==> config.mk <==
export PLATFORM = ihp-sg13g2
export DESIGN_NAME = pcm_sample_buffer
export DESIGN_NICKNAME = d
export VERILOG_FILES = /design/src/rtl/pcm_sample_buffer.sv
export SDC_FILE = /design/constraint.sdc
export NUM_CORES = 1
export LEC_CHECK = 0
export BUFFER_PORTS_ARGS = -buffer_cell sg13g2_buf_4
export CORE_ASPECT_RATIO = 0.8
export CORE_MARGIN = 25
export CORE_UTILIZATION = 35
export CTS_BUF_LIST = sg13g2_buf_8
export DETAILED_ROUTE_END_ITERATION = 8
export MAX_ROUTING_LAYER = Metal4
export SETUP_SLACK_MARGIN = 0.3
export SLEW_MARGIN = 10
export SYNTH_ARGS = -nofsm -noshare
export SYNTH_HDL_FRONTEND = slang
export SYNTH_SLANG_ARGS = --single-unit
==> constraint.sdc <==
create_clock -name clk -period 4.73 [get_ports clk]
set_input_delay 1.1825 -clock clk [delete_from_list [all_inputs] [get_ports clk]]
set_output_delay 1.1825 -clock clk [all_outputs]
set_load 0.03 [all_outputs]
==> src/rtl/pcm_sample_buffer.sv <==
// PCM receive-side sample buffer: captures pcm_in on every we_pcm transition into
// a small show-ahead FIFO and hands samples downstream over valid/ready.
module pcm_sample_buffer #(
    parameter int W  = 16,
    parameter int AW = 3
) (
    input  logic          clk,
    input  logic          rst,
    input  logic          we_pcm,
    input  logic [W-1:0]  pcm_in,
    output logic [W-1:0]  out_data,
    output logic          out_valid,
    input  logic          out_ready,
    output logic [AW:0]   level,
    output logic          overflow,
    input  logic          clr_ovf
);

    localparam int DEPTH = 1 << AW;

    logic          we_pcm_q;
    logic          armed_q;
    logic [AW:0]   wr_ptr_q, wr_ptr_d;
    logic [AW:0]   rd_ptr_q, rd_ptr_d;
    logic [AW:0]   level_q, level_d;
    logic          ovf_q, ovf_d;
    logic [W-1:0]  mem_q [DEPTH];

    logic          strobe_s;
    logic          empty_s;
    logic          full_s;
    logic          pop_s;
    logic          push_s;
    logic          drop_s;

    // Strobe detection and FIFO status from registered pointers only
    always_comb begin
        strobe_s = armed_q & (we_pcm ^ we_pcm_q);
        empty_s  = (wr_ptr_q == rd_ptr_q);
        full_s   = (wr_ptr_q[AW] != rd_ptr_q[AW]) &&
                   (wr_ptr_q[AW-1:0] == rd_ptr_q[AW-1:0]);
        pop_s    = ~empty_s & out_ready;
        // A pop in the same cycle frees the slot, so a full FIFO still accepts the push
        push_s   = strobe_s & (~full_s | pop_s);
        drop_s   = strobe_s & full_s & ~pop_s;
    end

    // Next-state for pointers, occupancy and sticky overflow
    always_comb begin
        wr_ptr_d = wr_ptr_q;
        rd_ptr_d = rd_ptr_q;
        ovf_d    = ovf_q;
        if (push_s) begin
            wr_ptr_d = wr_ptr_q + {{AW{1'b0}}, 1'b1};
        end else begin
            wr_ptr_d = wr_ptr_q;
        end
        if (pop_s) begin
            rd_ptr_d = rd_ptr_q + {{AW{1'b0}}, 1'b1};
        end else begin
            rd_ptr_d = rd_ptr_q;
        end
        level_d = wr_ptr_d - rd_ptr_d;
        // Set has priority over clear
        if (drop_s) begin
            ovf_d = 1'b1;
        end else if (clr_ovf) begin
            ovf_d = 1'b0;
        end else begin
            ovf_d = ovf_q;
        end
    end

    // Control state registers
    always_ff @(posedge clk or negedge rst) begin
        if (!rst) begin
            we_pcm_q <= 1'b0;
            armed_q  <= 1'b0;
            wr_ptr_q <= {(AW+1){1'b0}};
            rd_ptr_q <= {(AW+1){1'b0}};
            level_q  <= {(AW+1){1'b0}};
            ovf_q    <= 1'b0;
        end else begin
            we_pcm_q <= we_pcm;
            armed_q  <= 1'b1;
            wr_ptr_q <= wr_ptr_d;
            rd_ptr_q <= rd_ptr_d;
            level_q  <= level_d;
            ovf_q    <= ovf_d;
        end
    end

    // Sample storage, zeroed on reset so out_data reads 0 while empty after reset
    always_ff @(posedge clk or negedge rst) begin
        if (!rst) begin
            for (int i = 0; i < DEPTH; i++) begin
                mem_q[i] <= {W{1'b0}};
            end
        end else if (push_s) begin
            mem_q[wr_ptr_q[AW-1:0]] <= pcm_in;
        end
    end

    // Output mapping
    always_comb begin
        out_data  = mem_q[rd_ptr_q[AW-1:0]];
        out_valid = ~empty_s;
        level     = level_q;
        overflow  = ovf_q;
    end

endmodule

==> impl_results.md, run 1 <==
- Share of layout cells above drive strength 1: 0.1655
- Most frequent cells in the layout: mux2_1 (144), dfrbpq_1 (143), buf_1 (50)
- Maxcap violations: 0
- Fmax: 0.3116 GHz
- RSZ-0062 raised after global routing: false
- Critical Path Fanout Max: 8
- Mapped Cells: 449
- Initial core utilization: 0.3597
- Normalized max-slew margin: 0.7172
- Syn avg cell area: 27.00 sq um
- Outcome: finished with violations
- Pleak: 1348 nW
- Routed length per placed instance: about 39 um
- Post-synth cell types: 27
- Global route overflow: 0
- Slew Limit Fails: 0
- Core area: 0.03370 sq mm
- CTS Buf Count: 49
- Final cell count without fillers: 556
- Clock skew: 6.177 ps
- Port Buffers: 42
- Setup crit end kind: primary output
- Final Critical Period: 3209 ps
- Failing checks: max-fanout violations
- Netlist Area Pre-Place: 0.01212 sq mm
- Placed cell count: 492
- Crit Path Class: register to primary output
- Synth Register Bits: 143
- Die Ht: 216.5 um
- Full die area: 0.05586 sq mm
- Critical path required time: roughly 3600 ps
- DRT Wirelength: approximately 22000 um
- Startpoint types: register
- Arr. time, crit path: 2030 ps
- Final setup viols: 0
- H-Tree Depth: 5
- Post-Syn Nets: 470
- Final net count: 564
- CTS tree: done
- Via-to-Cell Ratio: 6.960
- Post-CTS Setup Bufs: 0
- Area Growth Syn to Fin: 14.79%
- Initial antenna violation count: 0
- Die width: 258.1 um
- Synth area leader: dfrbpq_1
- Register area share after synthesis: 0.5779
- Vias in the first global route: 4450
- DR iter-0 viols: roughly 130
- Synth warnings: 1
- Synth top area share: 0.5779
- Resized Gates After CTS: 0
- Tap Cells: 0
- Clock tree root driver cell: buf_8
- Largest net degree at the start of global routing: 17
- Type of the most critical hold path: register to register
- Place WS: ~1600 ps
- Top cells by area, synth: dfrbpq_1 (58%), mux2_1 (22%), mux4_1 (10%), buf_1 (2.0%), xnor2_1 (1.3%)
- Most common cell after layout, fill and taps aside: mux2_1
- Diodes inserted: 0
- Final Power: 5.513 mW
- CTS clk-pin slew, worst paths: 30 ps
- I/O pins: 43
- Worst setup margin: approximately 1500 ps
- RePlAce Congestion: 0.5865
- Total Routing Usage GR: 0.07169
- Worst VDD drop: 3.394 mV
- # hold bufs at CTS: 0
- First-pass GRT wire length: 33060 um
- HPWL Detailed: 15510 um
- TNS Setup: 0 ps
- Vias: 3870
- Worst skew pair latency: 300 ps
- PD cells: 396.2 mW/mm^2
- TritonCTS Sinks: 143
- Fin crit share: 0.6785
- CTS Buffer Depth: 3
- Worst-Margin Slew: 709.1 ps
- Antenna-violating nets left: 0
- Drt drc: 0
- Drt pass-1 iters: 4
- Final hold viol count: 0
- Cell row count: 43
- Pins over their fanout limit: 1
per-stage QoR:
step | util | hold WS, ps | instance area [sq um]
after floorplan | - | 285.7 | 12120
after global placement | 0.3761 | 298.8 | 12680
after detailed placement | 0.3761 | 305.6 | 12680
after CTS | 0.4128 | 317.9 | 13910
after global routing | 0.4128 | 325.4 | 13910
final | 0.4128 | 310.4 | 13910
routing by layer:
metal   up-vias  routed length [um]  GRT usage  share of wire
Metal5        -                   0          -              0
Metal4        0                  99          0         0.0046
Metal3       33               10450    0.09087           0.48
Metal2     1849               11210     0.1195           0.52
Metal1     1988                   -          -              -
Yosys cell counts:
library cell,number
buf_2,13
or3_1,1
mux4_1,32
buf_1,34
nand4_1,6
nor3_1,5
buf_4,1
nand2_1,4
tiehi,1
dfrbpq_1,143
a221oi_1,3
and4_1,2
buf_8,2
and2_1,8
o21ai_1,4
and3_1,2
xnor2_1,11
nand2b_1,2
nand3_1,6
inv_1,4
mux2_1,144
nor2b_1,3
xor2_1,7
a21oi_1,6
a21o_1,2
a22oi_1,2
nor2_1,1
layout make-up:
class	instances	area, sq um
Fill cell	1929	19790
Sequential cell	143	7005
Multi-Input combinational cell	251	4661
Clock buffer	49	1156
Timing Repair Buffer	93	981.6
Clock inverter	15	81.65
Inverter	4	21.77
Tie cell	1	7.258
flip-flops by register name (all words and copies together) (netlist names):
name / count
armed_q: 1
wr_ptr_q: 4
rd_ptr_q: 4
level: 4
we_pcm_q: 1
overflow: 1
mem_q: 128
critical path, stage by stage, from the launching register on:
cell and delay (ps):
dfrbpq_1 380, buf_1 410, buf_1 390, mux4_1 320, mux2_1 130, buf_4 100
cell families (layout without fill, tap and decap cells):
kind of cell,Yosys count,in the layout,synth area share
XOR/XNOR,18,18,0.02155
AND/OR/NAND/NOR,40,40,0.03188
other,1,1,0.0005987
multiplexers,176,176,0.3161
flip-flops,143,143,0.5779
buffers and inverters,54,161,0.03697
AO/OA/AOI/OAI,17,17,0.01496
power breakdown:
part           internal (mW)  switching [mW]
clock network          0.766           0.397
logic                  0.974           0.702
registers               2.44           0.233
worst paths after layout:
kind	from	endpoint	slack, ps	cells past startpoint
hold / removal	wr_ptr_q[3]	wr_ptr_q[3]	310	1
setup / recovery	rd_ptr_q[0]	out_data[13]	1520	5
min in group asynchronous	rst	mem_q[35]	1110	1
setup reg to reg	rd_ptr_q[1]	mem_q[56]	2330	9
max in group asynchronous	rst	mem_q[69]	2590	5
hold reg to reg	wr_ptr_q[3]	wr_ptr_q[3]	310	1
Power figures use the tool's default switching activity.
==> run 2: changes to the inputs <==
- ABC_AREA: unset -> 1
- clock period: 4.73 -> 3 ns (I/O delays scaled with it)
==> run 2 against run 1 <==
The flow still finishes with violations (max-fanout violations); via count rose by 39%; combinational power rose by 37%; first-iteration DRC count rose by 92%; sequential share of layout area fell by 0.16 points; die area fell by 1.6%; routed wire length rose by 13%; clock skew barely moved; critical path depth rose by 2; worst setup slack got worse by 1000 ps; global-route usage rose by 1.3 points; register-to-register slack got worse by 1400 ps; critical path type unchanged.
==> impl_results.md, run 2 <==
- Resized Gates After CTS: 0
- Crit Path Class: register to primary output
- WP buf/inv: 4
- I/O pins: 43
- Vias in the first global route: 5731
- Arr. time, crit path: 1740 ps
- Final Critical Period: 2490 ps
- Cell row count: 43
- DRT Wirelength: 24500 um
- CTS tree: done
- Port Buffers: 42
- Post-synth cell types: 29
- Initial core utilization: 0.3556
- # hold bufs at CTS: 0
- Max FFs per register: 128
- Final cell count without fillers: 841
- Synth warnings: 1
- Critical Path Fanout Max: 8
- Most frequent cells in the layout: nand2_1 (157), dfrbpq_1 (143), o21ai_1 (141)
- PD cells: 591.6 mW/mm^2
- Most common cell in the synthesized netlist: nand2_1
- Min Hold Slack: 284.7 ps
- RSZ-0062 raised after global routing: false
- Initial antenna violation count: 0
- Fin crit share: 0.8299
- DR iter-0 viols: about 260
- Tap Cells: 0
- Core area: 0.03339 sq mm
- Vias: 5365
- HPWL Detailed: 17840 um
- Via-to-Cell Ratio: ~6.4
- Startpoint types: register
- Worst VDD drop: 8.112 mV
- CTS Buf Count: 49
- Placed cell count: 777
- Slew Limit Fails: 0
- Register area share after synthesis: 0.5900
- Slowest stage delay, CP: 290 ps
- Post-Syn Nets: 718
- Worst-Margin Slew: 349.7 ps
- Final setup viols: 0
- Maxcap violations: 0
- Die width: 255.9 um
- Failing checks: max-fanout violations
- Crit path max-delay cell type: dfrbpq_1
- TNS Setup: 0 ps
- Fmax: 0.4017 GHz
- Top cell family by delay on the critical path: buffers and inverters
- Syn avg cell area: approximately 17 sq um
- RePlAce Congestion: 0.5876
- Critical path required time: 2250 ps
- TritonCTS Sinks: 143
- Outcome: finished with violations
- Final net count: 849
- Netlist Area Pre-Place: 0.01187 sq mm
- Top cell by count, worst path: buf_1
- Clock tree root driver cell: buf_8
- Total Routing Usage GR: 0.08427
- Area Growth Syn to Fin: 17.57%
- Largest net degree at the start of global routing: 17
- Pleak: 1301 nW
- Share of layout cells above drive strength 1: 0.1237
- Clock skew: around 6 ps
- Top FF cell, synth: dfrbpq_1
- CTS Buffer Depth: 3
- Mapped Cells: 697
- Post-synth top cells: nand2_1 (157), dfrbpq_1 (143), o21ai_1 (141), inv_1 (43), buf_1 (41)
- R2R Path Start: rd_ptr_q[0]
- Diodes inserted: 0
- Synth Register Bits: 143
- Routed length per placed instance: 29.13 um
- Full die area: 0.05496 sq mm
- Hold_sp: mem_q[121]
- Worst-path cell chain: nand2_1 -> inv_1 -> buf_1 -> buf_1 -> a221oi_1 -> a22oi_1 -> buf_4
- Normalized max-slew margin: 0.8605
- Drt drc: 0
- Type of the most critical hold path: register to register
- Antenna-violating nets left: 0
- Worst skew pair latency: around 300 ps
- First-pass GRT wire length: between 30000 and 40000 um
- Synth top area share: 0.5900
- Die Ht: 214.7 um
- H-Tree Depth: 5
- Final hold viol count: 0
- Most common cell after layout, fill and taps aside: nand2_1
- Synth area leader: dfrbpq_1
- Global route overflow: 0
- Worst setup path start: rd_ptr_q[1]
- Setup crit end kind: primary output
- Pins over their fanout limit: 1
- Post-CTS Setup Bufs: 0
- Drt pass-1 iters: 4
- Reg with most FFs: mem_q
- Top cells by area, synth: dfrbpq_1 (59%), o21ai_1 (11%), nand2_1 (9.6%), a221oi_1 (3.5%), buf_1 (2.5%)
- CTS clk-pin slew, worst paths: around 30 ps
run 2: cell types whose count changed in the layout (fill, tap and decap cells not counted), sizes merged, moves of 7 or more:
cell	change
inv	+39
nand2b	+28
and2	-7
buf	+35
a22oi	+11
o21ai	+137
mux4	-32
nand2	+154
mux2	-138
a221oi	+26
a21oi	+13
nor2	+12
nand3	+17
run 2: path summary, 6_finish.rpt:
check	cells past startpoint	slack [ps]	end
worst max-delay path	7	510	out_data[1]
worst min-delay path	2	280	mem_q[121]
worst max register to register	10	940	mem_q[22]
worst min register to register	2	280	mem_q[121]
max in group asynchronous	4	1510	mem_q[118]
min in group asynchronous	1	680	mem_q[30]
run 2: area by class of cell:
type	count	area, sq um
clock buffers	49	1156
clock inverters	15	81.65
fillers	2018	19430
inverters	43	234.1
multi-input cells	462	4235
flip-flops and latches	143	7005
tie cells	1	7.258
repair buffers	128	1241
run 2: metrics by stage:
stage / setup slack, ps / power [mW] / util / cell area [sq um]
after global placement: 823.2 / 6.412 / 0.3809 / 12720
after floorplan: 1257 / 5.593 / - / 11870
final: 510.4 / 8.258 / 0.4181 / 13960
after detailed placement: 809.4 / 6.451 / 0.3809 / 12720
after CTS: 475.9 / 8.296 / 0.4180 / 13960
after global routing: 353.7 / 8.698 / 0.4181 / 13960
run 2: kinds of logic after synthesis:
logic type,Yosys count,share of synthesized area
AND/OR/NAND/NOR,239,0.1594
flip-flops,143,0.5900
other,1,0.0006113
XOR/XNOR,11,0.01345
buffers and inverters,91,0.05303
multiplexers,6,0.009169
AO/OA/AOI/OAI,206,0.1743
run 2: power by group:
group | switching, mW | total, mW | internal (mW)
Sequential | 0.312 | 4.12 | 3.81
Clock | 0.630 | 1.84 | 1.21
Combinational | 1.36 | 2.30 | 0.935
run 2: metal layers:
metal / GRT usage / wire length (um) / vias to the layer above
Metal1: - / - / 2762
Metal2: 0.1385 / 12450 / 2537
Metal3: 0.1074 / 11760 / 66
Metal4: 0 / 292 / 0
Metal5: - / 0 / -
run 2: tightest hold or removal path: stages, from the launching register on:
cell and delay, ps:
dfrbpq_1 170, nand2_1 40, o21ai_1 40
==> run 3: changes to the inputs <==
- clock period: 3 -> 2.4 ns (I/O delays scaled with it)
==> run 3 against run 2 <==
Flip-flop and latch count did not move; power grew 26%; critical path type unchanged; the flow still finishes with violations (max-fanout violations); highest routed layer unchanged; hold slack better by 1.9 ps.
==> impl_results.md, run 3 (same netlist as run 2, synthesis figures left out) <==
- Via-to-Cell Ratio: 6.222
- Metal2 Use GR: 0.1394
- HPWL Detailed: 17400 um
- Drt pass-1 iters: 4
- Most Used Layer, Global Route: Metal2
- Worst skew pair latency: roughly 310 ps
- Final hold viol count: 0
- Initial antenna violation count: 0
- Final net count: roughly 860
- Outcome: finished with violations
- Core area: 0.03339 sq mm
- CTS clk-pin slew, worst paths: ~30 ps
- DR iter-0 viols: 177
- Type of the most critical hold path: register to register
- Routed length per placed instance: ~28 um
- Antenna-violating nets left: 0
- Vias in the first global route: ~5600
- Arr. time, crit path: 1390 ps
- Most frequent cells in the layout: nand2_1 (157), o21ai_1 (141), dfrbpq_1 (141)
- PD cells: 735.9 mW/mm^2
- RSZ-0062 raised after global routing: true
- Clock skew: just under 10 ps
- Die Ht: ~210 um
- # hold bufs at CTS: 0
- Worst VDD drop: 10.34 mV
- Crit Path Class: register to primary output
- Normalized max-slew margin: 0.8938
- Largest net degree at the start of global routing: 17
- Fin crit share: 0.8305
- RePlAce Congestion: 0.5871
- CTS Buf Count: 49
- Pins over their fanout limit: 1
- Global route overflow: 0
- Critical Path Fanout Max: 8
- Critical path required time: 1800 ps
- Metal3 wire length: 11380 um
- Setup crit end kind: primary output
- Failing checks: max-fanout violations
- Drt drc: 0
- Tap Cells: 0
- Cell row count: 43
- Max FFs per register: 128
- Full die area: between 0.05 and 0.06 sq mm
- First-pass GRT wire length: 37450 um
- Fmax: 0.5017 GHz
- Slew Limit Fails: 0
- Diodes inserted: 0
- Maxcap violations: 0
- Pleak: 1295 nW
- Final Power: roughly 10 mW
- TNS Setup: 0 ps
- Most common cell after layout, fill and taps aside: nand2_1
- Initial core utilization: 0.3556
- DRT Metal2 WL: around 13000 um
- Metal4 Usage GRT: 0
- Metal3 Usage GRT: 0.1006
- DRT Wirelength: 24110 um
- Total Routing Usage GR: 0.08185
- Startpoint types: register
- Share of layout cells above drive strength 1: 0.1475
- I/O pins: 43
- Util after Layout: 0.4228
- Final Critical Period: 1993 ps
- Port Buffers: 42
- CTS tree: done
- Worst-Margin Slew: between 200 and 300 ps
- Vias: ~5300
- Final setup viols: 0
- Clock tree root driver cell: buf_8
- H-Tree Depth: 5
- Die width: between 200 and 300 um
- WL Metal4: 194 um
- CTS Buffer Depth: 3
- Area Growth Syn to Fin: 18.90%
- Reg with most FFs: mem_q
- TritonCTS Sinks: approximately 140
## run 3: cell count changes in the layout (fill, tap and decap cells not counted), sizes merged
cell and change:
buf +13
## run 3: routing by layer
| layer | vias to the layer above | part of all wire |
|---|---|---|
| Metal5 | - | 0 |
| Metal4 | 0 | 0.0080 |
| Metal1 | 2787 | - |
| Metal2 | 2475 | 0.52 |
| Metal3 | 52 | 0.47 |
## run 3: worst paths after layout
check | start | endpoint | slack (ps) | cells past startpoint
worst min register to register | mem_q[108] | mem_q[108] | 290 | 2
min in group asynchronous | rst | mem_q[67] | 520 | 1
worst max register to register | rd_ptr_q[0] | mem_q[81] | 640 | 10
worst max-delay path | rd_ptr_q[0] | out_data[2] | 410 | 8
max in group asynchronous | rst | mem_q[116] | 1270 | 4
worst min-delay path | mem_q[108] | mem_q[108] | 290 | 2
## run 3: per-stage QoR
stage	hold slack [ps]	cell area, sq um	instances	worst slack [ps]
after CTS	287.8	14050	848	304.6
after floorplan	265.5	11870	697	806.8
after global placement	274.3	12800	784	536.9
after global routing	299.2	14120	854	291.2
after detailed placement	279.9	12800	784	494.8
final	286.5	14120	854	406.7
## run 3: cell type report
cell class | instances | area [sq um]
Inverter | 43 | 244.9
Tie cell | 1 | 7.258
Multi-Input combinational cell | 462 | 4231
Sequential cell | 143 | 7009
Fill cell | 2023 | 19270
Timing Repair Buffer | 141 | 1388
Clock buffer | 49 | 1156
Clock inverter | 15 | 81.65
## run 3: repair_timing
item                                    in CTS  in global routing
pin swaps                                    0                  1
setup buffers                                0                  6
gates resized for setup                      8                  8
endpoints found under the setup margin      16                 15
gates cloned                                 0                  0
## run 3: power breakdown
| part | switching [mW] | total (mW) | internal (mW) |
|---|---|---|---|
| Combinational | 1.70 | 2.93 | 1.23 |
| Sequential | 0.391 | 5.16 | 4.77 |
| Clock | 0.789 | 2.30 | 1.51 |
## run 3: worst max-delay path, cell delays in order, from the launching register on
cell      delay (ps)
dfrbpq_2         220
buf_2            120
buf_2            120
buf_2            140
o21ai_1           80
a21oi_1           80
a221oi_1          50
a22oi_1          130
buf_4            160
